File: src/rtl/bt656_rx.sv
// ---------------------------------------------------------------------------
// bt656_rx -- ITU-R BT.656 receiver
//
// Hunts the 8-bit decoder byte stream for FF,00,00,XY timing reference codes,
// tracks the F/V/H flags and splits active video (Cb Y0 Cr Y1) into 4:2:2
// pixel pairs. Each pair is tagged with its index within the line, the
// active-line index within the field and the field bit.
//
// Parameters:
//   ACTIVE_PAIRS  maximum pixel pairs accepted per active line (default 360)
//   LINE_W        width of the active-line counter (default 10)
//
// Ports:
//   clk           decoder byte clock; all logic on the rising edge
//   rst_n         asynchronous active-low reset
//   td_data[7:0]  BT.656 byte stream
//   out_y0/out_y1 luma of the even / odd pixel of the pair
//   out_cb/out_cr shared chroma of the pair
//   out_valid     one-cycle strobe when a pair is presented
//   out_x[8:0]    pair index within the line
//   out_line      active-line index within the field
//   out_field     F bit of the current line
//   sof           with out_valid on pair 0 of line 0 of a field
//   sync_lock     set by the first accepted timing code, cleared by reset
//   err_cnt[7:0]  saturating count of rejected timing codes
//   state_dbg[1:0] current receiver state (0 HUNT, 1 BLANK, 2 ACTIVE)
//
// Optional feature: define BT656_PROT_CHECK_EN to validate the XY protection
// bits. Without it every FF,00,00,XY is accepted and err_cnt is tied to 0.
//
// Output handshake: out_valid is a single-cycle strobe with no back-pressure.
// All out_* fields are registered and are meaningful in the cycle out_valid
// is high; the data fields hold their last value between strobes. The sink
// must accept a pair in every cycle out_valid is high.
// ---------------------------------------------------------------------------
module bt656_rx #(
  parameter int ACTIVE_PAIRS = 360,
  parameter int LINE_W       = 10
) (
  input  logic              clk,
  input  logic              rst_n,
  input  logic [7:0]        td_data,
  output logic [7:0]        out_y0,
  output logic [7:0]        out_y1,
  output logic [7:0]        out_cb,
  output logic [7:0]        out_cr,
  output logic              out_valid,
  output logic [8:0]        out_x,
  output logic [LINE_W-1:0] out_line,
  output logic              out_field,
  output logic              sof,
  output logic              sync_lock,
  output logic [7:0]        err_cnt,
  output logic [1:0]        state_dbg
);

  typedef enum logic [1:0] {
    S_HUNT   = 2'd0,
    S_BLANK  = 2'd1,
    S_ACTIVE = 2'd2
  } state_t;

  localparam logic [8:0] MAX_X = 9'(ACTIVE_PAIRS);

  state_t      state_q, state_d;

  // Byte history: hist2_q is the oldest of the last three bytes.
  logic [7:0]  hist2_q, hist1_q, hist0_q;

  logic [1:0]  phase_q;        // 0 Cb, 1 Y0, 2 Cr, 3 Y1
  logic [8:0]  x_cnt_q;        // index of the next pair in the line
  logic [7:0]  cb_q, y0_q, cr_q;
  logic        last_sav_v_q;   // V bit of the most recent accepted SAV

  logic        is_xy;          // current byte sits in the XY slot
  logic        pre_done;       // current byte completes FF,00,00
  logic        pre_open;       // current byte may be the start of a preamble
  logic        code_ok;
  logic        code_valid;
  logic        code_bad;
  logic        xy_f, xy_v, xy_h;
  logic        is_sav;
  logic        capture;
  logic        emit;

  // -------------------------------------------------------------------------
  // Timing reference decode
  // -------------------------------------------------------------------------
  assign is_xy    = (hist2_q == 8'hFF) && (hist1_q == 8'h00) && (hist0_q == 8'h00);
  assign pre_done = (hist1_q == 8'hFF) && (hist0_q == 8'h00) && (td_data == 8'h00);

  // 00 and FF are reserved in legal video. A Y1 byte of FF, or a 00 right
  // after an FF, is the head of a timing preamble rather than pixel data, so
  // the pair it would close is withheld instead of presenting preamble bytes.
  assign pre_open = (td_data == 8'hFF) || ((hist0_q == 8'hFF) && (td_data == 8'h00));

  assign xy_f = td_data[6];
  assign xy_v = td_data[5];
  assign xy_h = td_data[4];

`ifdef BT656_PROT_CHECK_EN
  assign code_ok = td_data[7]
                && (td_data[3] == (xy_v ^ xy_h))
                && (td_data[2] == (xy_f ^ xy_h))
                && (td_data[1] == (xy_f ^ xy_v))
                && (td_data[0] == (xy_f ^ xy_v ^ xy_h));
`else
  assign code_ok = 1'b1;
`endif

  assign code_valid = is_xy && code_ok;
  assign code_bad   = is_xy && !code_ok;
  assign is_sav     = code_valid && !xy_h;

  // -------------------------------------------------------------------------
  // Receiver state machine
  // -------------------------------------------------------------------------
  always_ff @(posedge clk or negedge rst_n) begin
    if (!rst_n) begin
      state_q <= S_HUNT;
    end else begin
      state_q <= state_d;
    end
  end

  always_comb begin
    state_d = state_q;
    if (code_bad) begin
      state_d = S_HUNT;
    end else if (code_valid) begin
      if (xy_h || xy_v) begin
        state_d = S_BLANK;
      end else begin
        state_d = S_ACTIVE;
      end
    end
  end

  assign state_dbg = state_q;

  // A byte is pixel data only in ACTIVE and only if it is neither the XY
  // code itself nor the byte that completes a preamble (which aborts the
  // partial pair).
  assign capture = (state_q == S_ACTIVE) && !is_xy && !pre_done;
  assign emit    = capture && (phase_q == 2'd3) && !pre_open && (x_cnt_q != MAX_X);

  // -------------------------------------------------------------------------
  // Byte history
  // -------------------------------------------------------------------------
  always_ff @(posedge clk or negedge rst_n) begin
    if (!rst_n) begin
      hist2_q <= 8'h00;
      hist1_q <= 8'h00;
      hist0_q <= 8'h00;
    end else begin
      hist2_q <= hist1_q;
      hist1_q <= hist0_q;
      hist0_q <= td_data;
    end
  end

  // -------------------------------------------------------------------------
  // Phase counter and chroma/luma staging
  // -------------------------------------------------------------------------
  always_ff @(posedge clk or negedge rst_n) begin
    if (!rst_n) begin
      phase_q <= 2'd0;
      cb_q    <= 8'h00;
      y0_q    <= 8'h00;
      cr_q    <= 8'h00;
    end else if (!capture) begin
      // Any non-pixel byte (code, aborting preamble byte, blanking) puts the
      // next pixel byte back on Cb.
      phase_q <= 2'd0;
    end else begin
      phase_q <= phase_q + 2'd1;
      unique case (phase_q)
        2'd0:    cb_q <= td_data;
        2'd1:    y0_q <= td_data;
        2'd2:    cr_q <= td_data;
        default: ;
      endcase
    end
  end

  // -------------------------------------------------------------------------
  // Pair output, pair/line counters and field tracking
  // -------------------------------------------------------------------------
  always_ff @(posedge clk or negedge rst_n) begin
    if (!rst_n) begin
      out_y0       <= 8'h00;
      out_y1       <= 8'h00;
      out_cb       <= 8'h00;
      out_cr       <= 8'h00;
      out_valid    <= 1'b0;
      out_x        <= 9'd0;
      out_line     <= '0;
      out_field    <= 1'b0;
      sof          <= 1'b0;
      x_cnt_q      <= 9'd0;
      // Reset behaves like the end of a vertical-blanking line so the first
      // active line after reset is numbered 0.
      last_sav_v_q <= 1'b1;
    end else begin
      out_valid <= emit;
      sof       <= emit && (out_line == '0) && (x_cnt_q == 9'd0);

      if (is_sav) begin
        out_field    <= xy_f;
        last_sav_v_q <= xy_v;
        out_x        <= 9'd0;
        x_cnt_q      <= 9'd0;
        if (!xy_v) begin
          // Restart numbering on the first active line of a field: after a
          // blanking line or when F flips; otherwise count up.
          if (last_sav_v_q || (xy_f != out_field)) begin
            out_line <= '0;
          end else begin
            out_line <= out_line + LINE_W'(1);
          end
        end
      end else if (emit) begin
        out_cb  <= cb_q;
        out_y0  <= y0_q;
        out_cr  <= cr_q;
        out_y1  <= td_data;
        out_x   <= x_cnt_q;
        x_cnt_q <= x_cnt_q + 9'd1;
      end
    end
  end

  // -------------------------------------------------------------------------
  // Lock and error tracking
  // -------------------------------------------------------------------------
  always_ff @(posedge clk or negedge rst_n) begin
    if (!rst_n) begin
      sync_lock <= 1'b0;
    end else if (code_valid) begin
      sync_lock <= 1'b1;
    end
  end

`ifdef BT656_PROT_CHECK_EN
  always_ff @(posedge clk or negedge rst_n) begin
    if (!rst_n) begin
      err_cnt <= 8'h00;
    end else if (code_bad && (err_cnt != 8'hFF)) begin
      err_cnt <= err_cnt + 8'h01;
    end
  end
`else
  assign err_cnt = 8'h00;
`endif

endmodule

File: config.mk
export PLATFORM = asap7
export DESIGN_NAME = bt656_rx
export DESIGN_NICKNAME = d
export VERILOG_FILES = /design/src/rtl/bt656_rx.sv
export SDC_FILE = /design/constraint.sdc
export NUM_CORES = 1
export LEC_CHECK = 0
export BUFFER_PORTS_ARGS = -buffer_cell BUFx2_ASAP7_75t_R
export CAP_MARGIN = 20
export CELL_PAD_IN_SITES_DETAIL_PLACEMENT = 0
export CELL_PAD_IN_SITES_GLOBAL_PLACEMENT = 1
export CORE_UTILIZATION = 35
export CORNER = TC
export DETAILED_ROUTE_END_ITERATION = 10
export PLACE_DENSITY_LB_ADDON = 0.3
export SLEW_MARGIN = 0
export SYNTH_ARGS = -nofsm -noshare
export SYNTH_HDL_FRONTEND = slang
export SYNTH_SLANG_ARGS = --single-unit
File: constraint.sdc
# times in ps, capacitances in fF
create_clock -name clk -period 460 [get_ports clk]
set_input_delay 69 -clock clk [delete_from_list [all_inputs] [get_ports clk]]
set_output_delay 69 -clock clk [all_outputs]
set_load 5 [all_outputs]
Word level (Yosys, flattened, before mapping):

Index checks and enable logic that the tools add are counted.

* reductions and logical operators: 32
* $add $sub $neg: 3
* multiplexer cells: 7
* equality and inequality tests: 10
* multiply operators: 0
* shift-type cells: 0
* magnitude comparators: 0
* bitwise gates (word level): 2
* divide/modulo/power cells: 0

Operators with widths (count)
* $mux 9: 4
* $eq 8x8->1 const B: 4
* $logic_not 8->1: 3
* $logic_and 1x1->1: 13
* $add 10x1->10 const B: 1
* $logic_not 10->1: 1
* $mux 10: 1
* $reduce_and 2->1: 5
* $add 9x1->9 const B: 1
* $logic_not 9->1: 1
* $ne 9x9->1 const B: 1
* $eq 2x2->1 const B: 3
* $logic_not 1->1: 4
* $mux 2: 2
* $logic_or 1x1->1: 3
* $add 2x1->2 const B: 1
* $eq 2x1->1 const B: 1
* $logic_not 2->1: 1
* $not 1->1: 2
* $reduce_bool 2->1: 1
* $ne 1x1->1: 1

* memory bits (read-only): 0
* output and inout port bits: 65
* RAM bits: 0
* bits in registers: 117
* word-level logic and storage cells: 74
* latch bits: 0
* memories kept: 0
* bits of input ports: 10

Depth between registers and ports, before layout:

Gate-level depths: netlist (run 1).

* depth after elaboration: 11
* mapped depth: 10

Worst setup path before layout (run 1):

OpenSTA, ideal clock, no wires.

* path kind: input to register
* start: in td_data[4]
* end: reg out_x[7]
* data arrival time: 349.3 ps
* setup slack: 82.1 ps
* cell stages on the path: 10
* data required time: 431.4 ps
* path buffers: 2
* cell sequence: BUFx3 > OR4x1 > OR5x1 > OR4x1 > AND3x1 > NAND3x1 > INVx2 > BUFx3 > OR3x1 > OAI21x1

* longest elaborated chain between the ends: 8

RTL lines
* start, declared: line 42 `input logic [7:0] td_data,`
* $logic_not 8->1: line 90, 95
* $logic_and 1x1->1: line 90 `assign pre_done = (hist1_q == 8'hFF) && (hist0_q == 8'h00) && (td_data == 8'h00);`
* $logic_not 1->1: line 144 `assign capture = (state_q == S_ACTIVE) && !is_xy && !pre_done;`
* $logic_and 1x1->1: line 144
* $logic_and 1x1->1 (3 in series): line 145 `assign emit = capture && (phase_q == 2'd3) && !pre_open && (x_cnt_q != MAX_X);`
* $reduce_bool 2->1 (no line)
* end signal, assigned: line 227 `out_x <= x_cnt_q;`
* end, declared: line 48 `output logic [8:0] out_x,`

Several ways; a longest one is shown, not always the timed one.
A chain may end at the register's enable or synchronous reset.

Worst setup path after layout (run 1):

* start: reg x_cnt_q[4]
* end: reg out_cb[6]

* longest elaborated chain between the ends: 3

RTL lines
* start, declared: line 71 `logic [8:0] x_cnt_q;`
* start signal, assigned: line 228 `x_cnt_q <= x_cnt_q + 9'd1;`
* $ne 9x9->1: line 145
* $logic_and 1x1->1: line 145
* $reduce_and 2->1 (no line)
* end signal, assigned: line 223 `out_cb <= cb_q;`
* end, declared: line 45 `output logic [7:0] out_cb,`

Every way passes these cells.

==> impl_metrics.tcl, run 1 <==
set metrics [dict create \
    yosysWarnings 1 \
    clk_latency_ps 85 \
    powerDensity_nw_per_um2 6876 \
    tightest_slew_ps 198.3 \
    final_antenna_net_count 0 \
    ir_drop_uv 2454 \
    vias 4720 \
    grt_max_degree 60 \
    crit_fanout 24 \
    grt_pass1_vias 4428 \
    status "finished, final reports clean" \
    finClkSkew_ps 7.555 \
    worstHoldPathType "in2reg" \
    cts.sinks 117 \
    root_buffer "BUFx4" \
    ios 75 \
    maxSlewHeadroom_pct 38.05 \
    drive_gt1_share_pct 25.45 \
    post-route-min-period_ps 402.7 \
    die_w_um 16.50 \
    postCtsSetupBuffers 0 \
    m2Wirelength_um 547 \
    maxSlewViolCount 0 \
    htree_num_levels 4 \
    yosysTopAreaCell "DFFASRHQNx1" \
    synth_top_area_share_pct 60.31 \
    drt-pass1-iter-count 2 \
    synth_commonest_cells "DFFASRHQNx1, INVx1, AO21x1" \
    fin_setup_tns_ps 0 \
    fin_nets 671 \
    avgViaCountPerCell 6.067 \
    fin_crit_sh_pct 87.55 \
    yosysMostFrequentCell "DFFASRHQNx1" \
    setup_viol 0 \
    track_usage_pct 6.720 \
    drc_errors 0 \
    cp-start-kind "flop" \
    numCtsBuffers 17 \
    power.leakage_uw 0.06288 \
    m3WireLength_um 688 \
    floorplan.die.height_um 16.50 \
    synthCells 467 \
    max_clock_freq_ghz 2.483 \
    io_buffers 66 \
    diodes 0 \
    wl_um 1407 \
    synth_seq_cells 117 \
    area_growth_pct 23.55 \
    ys_seq_area_share_pct 60.31 \
    place_congestion 0.5467 \
    coreArea_sq_um 206.3 \
    cap_viol_max_count 0 \
    cp_data_arrival_time_ps 466 \
    cts_buffer_depth 2 \
    hpwl_um 967.6 \
    path_clk_slew_ps 14 \
    hold_viol 0 \
    end_kind "flop" \
    grt_pass1_wl_um 2267 \
    synth_top_cells_by_area "DFFASRHQNx1, AO21x1, INVx1" \
    wl_per_cell_um 1.808 \
    syn_area_per_cell_sq_um 0.1575 \
    mappedNetlistArea_sq_um 73.54 \
    worstSetupPathType "reg2reg" \
    dr.first_iter.drc_count 102 \
    wl_m4_um 119 \
    fp-row-count 53 \
    rsz0062_at_grt "false" \
    worstPathRequired_ps 524 \
    synth_ff_type "DFFASRHQNx1" \
    start_util_pct 35.64 \
    cts_tree "built" \
    power_uw 624.8 \
    synthArstFlopShare_pct 100.0 \
    hold_slack_ps 14.39 \
    ys_types 29 \
    die_area_sq_um 272.1 \
    grt_overflow 0 \
]
state kept, by name (all words and copies together), names as in the netlist:
name,count
cb_q,8
cr_q,8
hist0_q,8
hist1_q,8
hist2_q,8
last_sav_v_q,1
out_cb,8
out_cr,8
out_field,1
out_line,10
out_valid,1
out_x,9
out_y0,8
out_y1,8
phase_q,2
sof,1
state_dbg,2
sync_lock,1
x_cnt_q,9
y0_q,8
layout make-up:
cell class              count  area (sq um)
clock buffers              20         3.980
clock inverters            10        0.8748
fillers                  1059         115.5
inverters                  80         3.572
multi-input cells         239         23.28
flip-flops and latches    117         44.35
well taps                 106         3.091
tie cells                 125         5.468
repair buffers             81         6.240
cell families after synthesis:
group	share of synthesized area, %
other cells	0.1190
flops	60.31
buf+inv	7.910
simple gates	17.55
xor+xnor	0.2181
compound gates	13.90
worst paths after layout:
| path | start | end | slack (ps) | cells after the start |
|---|---|---|---|---|
| worst max-delay path | x_cnt_q[4] | out_cb[6] | 57 | 9 |
| worst min-delay path | td_data[7] | hist0_q[7] | 14 | 2 |
| worst max register to register | x_cnt_q[4] | out_cb[6] | 57 | 9 |
| worst min register to register | hist1_q[5] | hist2_q[5] | 47 | 1 |
| max in group asynchronous | rst_n | hist1_q[6] | 323 | 2 |
| min in group asynchronous | rst_n | out_x[4] | 16 | 1 |
layout by cell type, fill, tap and decap left out:
cell type,n
AND3x2,1
NOR3x1,1
OAI21x1,18
OA31x2,2
AOI21x1,4
BUFx6f,3
OR5x1,5
OR3x1,21
INVx6,1
BUFx10,19
INVx4,1
OA211x2,4
DFFASRHQNx1,117
NAND3x1,1
INVx5,3
OR2x2,7
XOR2x2,1
BUFx3,8
AND2x2,13
AND4x1,7
TIELOx1,8
BUFx4,1
AOI211x1,2
INVx2,5
AND3x1,10
AO21x1,39
NOR2x1,31
INVx1,75
INVx3,5
NAND2x1,29
BUFx2,70
AO32x1,2
OA21x2,27
TIEHIx1,117
OR4x1,11
AND5x1,3
per-layer routing:
metal,GRT usage [%],share of wire (%),vias to the layer above
M3,12.96,49,231
M5,2.279,3.6,0
M7,0,0,-
M1,-,-,1766
M4,2.667,8.5,52
M2,15.30,39,2671
M6,0,0,0
report_power, final:
group / internal, uW / switching [uW]
logic: 20.3 / 35.3
clock network: 189 / 131
registers: 235 / 13.5
total: 445 / 180
repair_timing:
| item | CTS | global route |
|---|---|---|
| hold buffers | 5 | 0 |
| resized for setup | 0 | 0 |
| endpoints found under the hold margin | 5 | 0 |
critical path, cell delays in order, from the launching register on:
cell and delay (ps):
DFFASRHQNx1 74, AND5x1 52, INVx1 11, OR4x1 41, OA211x2 44, NAND3x1 24, INVx2 39, BUFx3 48
NAND2x1 16, OA21x2 23
through the flow:
| step | cell area [sq um] | setup slack, ps | utilization (%) | instances |
|---|---|---|---|---|
| 4_1_cts | 90.86 | 60.79 | 44.04 | 778 |
| 5_1_grt | 90.86 | 41.09 | 44.04 | 778 |
| 2_1_floorplan | 78.92 | 82.10 | - | 590 |
| 3_3_place_gp | 85.64 | 37.39 | 41.51 | 743 |
| 3_5_place_dp | 85.64 | 28.81 | 41.51 | 743 |
| 6_report | 90.86 | 57.28 | 44.04 | 778 |
Note: power is estimated with default switching activity, not from simulation.
==> run 2, diff against run 1 <==
- CORE_UTILIZATION: 35 -> 30
- clock period: 460 -> 360 ps (I/O delays scaled with it)
==> run 2 against run 1 <==
The flow now finishes with violations (negative setup slack). First-iteration DRC count fell by 24%. Sequential share of layout area fell by 2.5 points. Register-to-register slack got worse by 57 ps. Wire length rose by 5.8%. Maximum frequency rose by 12%. Largest cell class unchanged.
==> impl_metrics.tcl, run 2 (synthesis results as in run 1) <==
set metrics [dict create \
    finClkSkew_ps 5.419 \
    m3WireLength_um 734 \
    grt_max_degree 50 \
    drive_gt1_share_pct 30.07 \
    power_frac_seq_pct 38.2 \
    coreArea_sq_um 240.2 \
    grt_pass1_wl_um 2380 \
    track_usage_pct 6.110 \
    floorplan.die.height_um 17.66 \
    grt_pass1_vias 4651 \
    start_util_pct 30.62 \
    maxSlewHeadroom_pct 53.36 \
    rsz0062_at_grt "true" \
    worstPathRequired_ps 423 \
    fin_nets 712 \
    cp_cell_sequence "INVx2 > OR4x1 > OR5x1 > OR5x1 > BUFx6f > OR4x1 > OAI21x1 > AND3x2" \
    cts.sinks 117 \
    wl_m4_um 105 \
    mostFrequentLayoutCells "DFFASRHQNx1, TIEHIx1, INVx1" \
    slowest_stage "DFFASRHQNx1" \
    switchingPower_uw 244.8 \
    worstHoldPathType "in2async" \
    diodes 0 \
    htree_num_levels 4 \
    ir_drop_uv 4315 \
    end_kind "flop" \
    placed_cells 786 \
    cts_buffer_depth 2 \
    tightest_slew_ps 149.3 \
    hold_slack_ps 7.666 \
    critPathTopFamily "simple AND/OR/NAND/NOR gates" \
    multiInputGateArea_sq_um 23.30 \
    path_clk_slew_ps 15 \
    ctsResizeCount 0 \
    post_layout_nonfiller_instances 829 \
    regMostFlops "out_line" \
    cp-start-kind "flop" \
    swShare_pct 29.57 \
    violations "negative setup slack" \
    worstSetupPathType "reg2reg" \
    cp_data_arrival_time_ps 423 \
    wl_um 1488 \
    cts_tree "built" \
    power_uw 827.9 \
    grt_overflow 0 \
    p_int_uw 583.0 \
    status "finished with violations" \
    area_growth_pct 30.27 \
    drc_errors 0 \
    fillCellCount 1159 \
    stdcell_area_sq_um 95.81 \
    setup_viol 1 \
    regArea_sq_um 44.35 \
    crit_buf_inv 2 \
    dr.first_iter.drc_count 78 \
    top_regs "out_line x10, out_x x9, x_cnt_q x9" \
    m2Wirelength_um 622 \
    cap_viol_max_count 0 \
    hold_viol 0 \
    place_congestion 0.5488 \
    final.setup.worst_slack_ps -0.02479 \
    hpwl_um 1083 \
    wl_per_cell_um 1.795 \
    maxSlewViolCount 0 \
    fin_crit_sh_pct 100.0 \
    die_w_um 17.66 \
    avgViaCountPerCell 5.866 \
    ios 75 \
    clkPwrFrac_pct 52.4 \
    fp-row-count 57 \
    root_buffer "BUFx4" \
    max_clock_freq_ghz 2.778 \
    drt-pass1-iter-count 3 \
    crit_fanout 9 \
    p_comb_share_pct 9.4 \
    post-route-min-period_ps 360.0 \
    placed_cell_area_sq_um 89.54 \
    numCtsBuffers 17 \
    powerDensity_nw_per_um2 8641 \
    clk_latency_ps 84 \
    final_antenna_net_count 0 \
    die_area_sq_um 311.7 \
    power.leakage_uw 0.07165 \
    vias 4863 \
    io_buffers 66 \
    largest_register_ffs 10 \
    preCtsSetupSlack_ps -12.71 \
    cp_slowest_stage_delay_ps 62 \
]
-- run 2: worst paths after layout --
path / cells past startpoint / startpoint / slack, ps / to
worst min-delay path: 2 / rst_n / 8 / out_y0[3]
min in group clk: 3 / td_data[7] / 13 / hist0_q[7]
max in group asynchronous: 3 / rst_n / 241 / out_line[8]
worst max-delay path: 8 / hist1_q[0] / -0.02 / out_line[9]
worst min register to register: 1 / hist1_q[5] / 50 / hist2_q[5]
worst max register to register: 8 / hist1_q[0] / -0.02 / out_line[9]
-- run 2: cell type report --
| class | count | area share [%] |
|---|---|---|
| tie | 125 | 5.707 |
| multi-input combinational | 239 | 24.32 |
| clock buffer | 21 | 4.307 |
| tap | 114 | 3.470 |
| clock inverter | 11 | 1.354 |
| inverter | 80 | 3.729 |
| sequential | 117 | 46.29 |
| timing repair buffer | 122 | 10.82 |
-- run 2: through the flow --
| step | TNS, ps | utilization [%] |
|---|---|---|
| finish | -0.02479 | 39.89 |
| global route | -8.866 | 39.89 |
| CTS | 0 | 39.78 |
| detailed placement | -247.6 | 37.28 |
| global placement | -233.4 | 37.28 |
| floorplan | 0 | - |
-- run 2: repair_timing --
action                     4_1_cts  5_1_grt
pin swaps                        4        3
setup buffers                    0        3
setup endpoints to repair        2        2
hold buffers                     8        0
hold endpoints to repair        52        0
-- run 2: power groups by stage --
stage                     registers, uW  clock network [uW]  logic, uW
after floorplan                     321                   0       51.3
after global placement              322                   0       76.0
after detailed placement            322                   0       76.5
after CTS                           316                 438       78.2
after global routing                317                 451       83.4
final                               316                 434       78.1
-- run 2: layer usage --
metal  track usage, %  share of wire (%)  vias up
M3              11.91                 49      199
M2              14.21                 42     2776
M1                  -                  -     1850
M4              2.598                7.1       38
M5              1.357                1.8        0
M6                  0                  0        0
M7                  0                  0        -
==> run 3, diff against run 2 <==
- CORE_UTILIZATION: 30 -> 43
==> run 3 against run 2 <==
Final cell count is 2.9% lower. First-iteration DRC count is 68% higher. The flow now finishes without violations. Die area is 27% lower. Sequential share of layout area is 0.46 points higher. Clock skew is 0.36 ps lower. Maximum frequency is 3.8% higher. Via count is 0.47% lower. Sequential cell count stayed put. Highest routed layer unchanged.
==> impl_metrics.tcl, run 3 (synthesis results as in run 1) <==
set metrics [dict create \
    swShare_pct 25.34 \
    coreArea_sq_um 168.7 \
    p_comb_share_pct 8.9 \
    floorplan.die.height_um 15.08 \
    end_kind "flop" \
    cp-start-kind "flop" \
    largest_register_ffs 10 \
    cp_cell_sequence "INVx2 > OR4x1 > OR5x1 > OR5x1 > OR4x1 > OAI21x1 > AND3x2" \
    wl_per_cell_um 1.758 \
    wl_um 1415 \
    post-route-min-period_ps 346.8 \
    cap_viol_max_count 0 \
    powerDensity_nw_per_um2 9079 \
    worstSetupPathType "reg2reg" \
    ios 75 \
    clkPwrFrac_pct 54.3 \
    grt_max_degree 48 \
    htree_num_levels 4 \
    final_util_pct 56.24 \
    power_frac_seq_pct 36.7 \
    maxSlewViolCount 0 \
    fp-row-count 48 \
    ir_drop_uv 3286 \
    cts_buffer_depth 2 \
    tightest_slew_ps 174.6 \
    area_growth_pct 28.98 \
    p_int_uw 642.9 \
    dr.first_iter.drc_count 131 \
    final_antenna_net_count 0 \
    worstHoldPathType "in2async" \
    crit_fanout 6 \
    status "finished, final reports clean" \
    final.setup.worst_slack_ps 13.15 \
    regMostFlops "out_line" \
    path_clk_slew_ps 14 \
    fin_nets 706 \
    numCtsBuffers 17 \
    worstPathRequired_ps 423 \
    grt_overflow 0 \
    hpwl_um 1015 \
    io_buffers 66 \
    cp_data_arrival_time_ps 410 \
    vias 4840 \
    grt_pass1_vias 4656 \
    hold_viol 0 \
    track_usage_pct 7.888 \
    cts.sinks 117 \
    setup_viol 0 \
    place_congestion 0.5684 \
    crit_buf_inv 1 \
    finClkSkew_ps 5.059 \
    max_clock_freq_ghz 2.883 \
    switchingPower_uw 218.2 \
    cp_slowest_stage_delay_ps 64 \
    preCtsSetupSlack_ps -5.777 \
    drc_errors 0 \
    die_area_sq_um 227.3 \
    root_buffer "BUFx4" \
    rsz0062_at_grt "false" \
    avgViaCountPerCell 6.012 \
    grt_pass1_wl_um 2253 \
    cts_tree "built" \
    critPathTopFamily "simple AND/OR/NAND/NOR gates" \
    slowest_stage "OR5x1" \
    diodes 0 \
    drive_gt1_share_pct 29.48 \
    start_util_pct 43.60 \
    top_regs "out_line x10, out_x x9, x_cnt_q x9" \
    mostFrequentLayoutCells "DFFASRHQNx1, TIEHIx1, INVx1, BUFx2, AO21x1" \
    die_w_um 15.08 \
    power.leakage_uw 0.07083 \
    clk_latency_ps 82 \
    maxSlewHeadroom_pct 45.45 \
    drt-pass1-iter-count 4 \
    fin_crit_sh_pct 96.35 \
]
run 3: repair_timing:
| action | CTS | global route |
|---|---|---|
| pin swaps | 1 | 3 |
| endpoints found under the setup margin | 2 | 9 |
| hold buffers | 8 | 1 |
| setup buffers | 1 | 0 |
| hold endpoints to repair | 29 | 1 |
| resized for setup | 0 | 0 |
run 3: per-layer routing:
layer	GRT usage, %	vias to the layer above	wire (um)
M5	2.591	0	43
M2	18.16	2686	534
M7	0	-	0
M6	0	0	0
M3	15.28	260	700
M4	2.854	56	137
M1	-	1838	-
run 3: power by group through the flow:
stage | combinational [uW] | clock [uW] | sequential, uW
finish | 77.0 | 468 | 316
global placement | 74.4 | 0 | 322
global route | 82.1 | 485 | 317
detailed placement | 75.2 | 0 | 322
floorplan | 51.3 | 0 | 321
CTS | 76.9 | 472 | 316
run 3: per-stage QoR:
step	cells	hold slack [ps]	setup TNS, ps	power [uW]	cell area, sq um
finish	805	3.097	0	861.2	94.86
global route	805	0.5684	0	884.2	94.86
CTS	804	0.6456	0	865.8	94.78
detailed placement	763	53.59	-95.41	397.3	88.34
global placement	763	52.87	0	396.5	88.34
floorplan	590	27.33	0	372.5	79.05
run 3: worst paths after layout:
kind                       cells after the start  slack [ps]  startpoint           to
min in group clk                               2           5  td_data[3]   hist0_q[3]
setup reg to reg                               7          13  hist1_q[0]  out_line[9]
hold / removal                                 2           3       rst_n    out_y0[5]
hold reg to reg                                1          51  hist0_q[4]   hist1_q[4]
max in group asynchronous                      3         235       rst_n      y0_q[5]
setup / recovery                               7          13  hist1_q[0]  out_line[9]
run 3: layout make-up:
| cell class | count | area (sq um) |
|---|---|---|
| Clock buffer | 29 | 5.511 |
| Clock inverter | 3 | 0.2624 |
| Fill cell | 881 | 73.80 |
| Inverter | 80 | 3.572 |
| Multi-Input combinational cell | 239 | 23.30 |
| Sequential cell | 117 | 44.35 |
| Tap cell | 96 | 2.799 |
| Tie cell | 125 | 5.468 |
| Timing Repair Buffer | 116 | 9.594 |
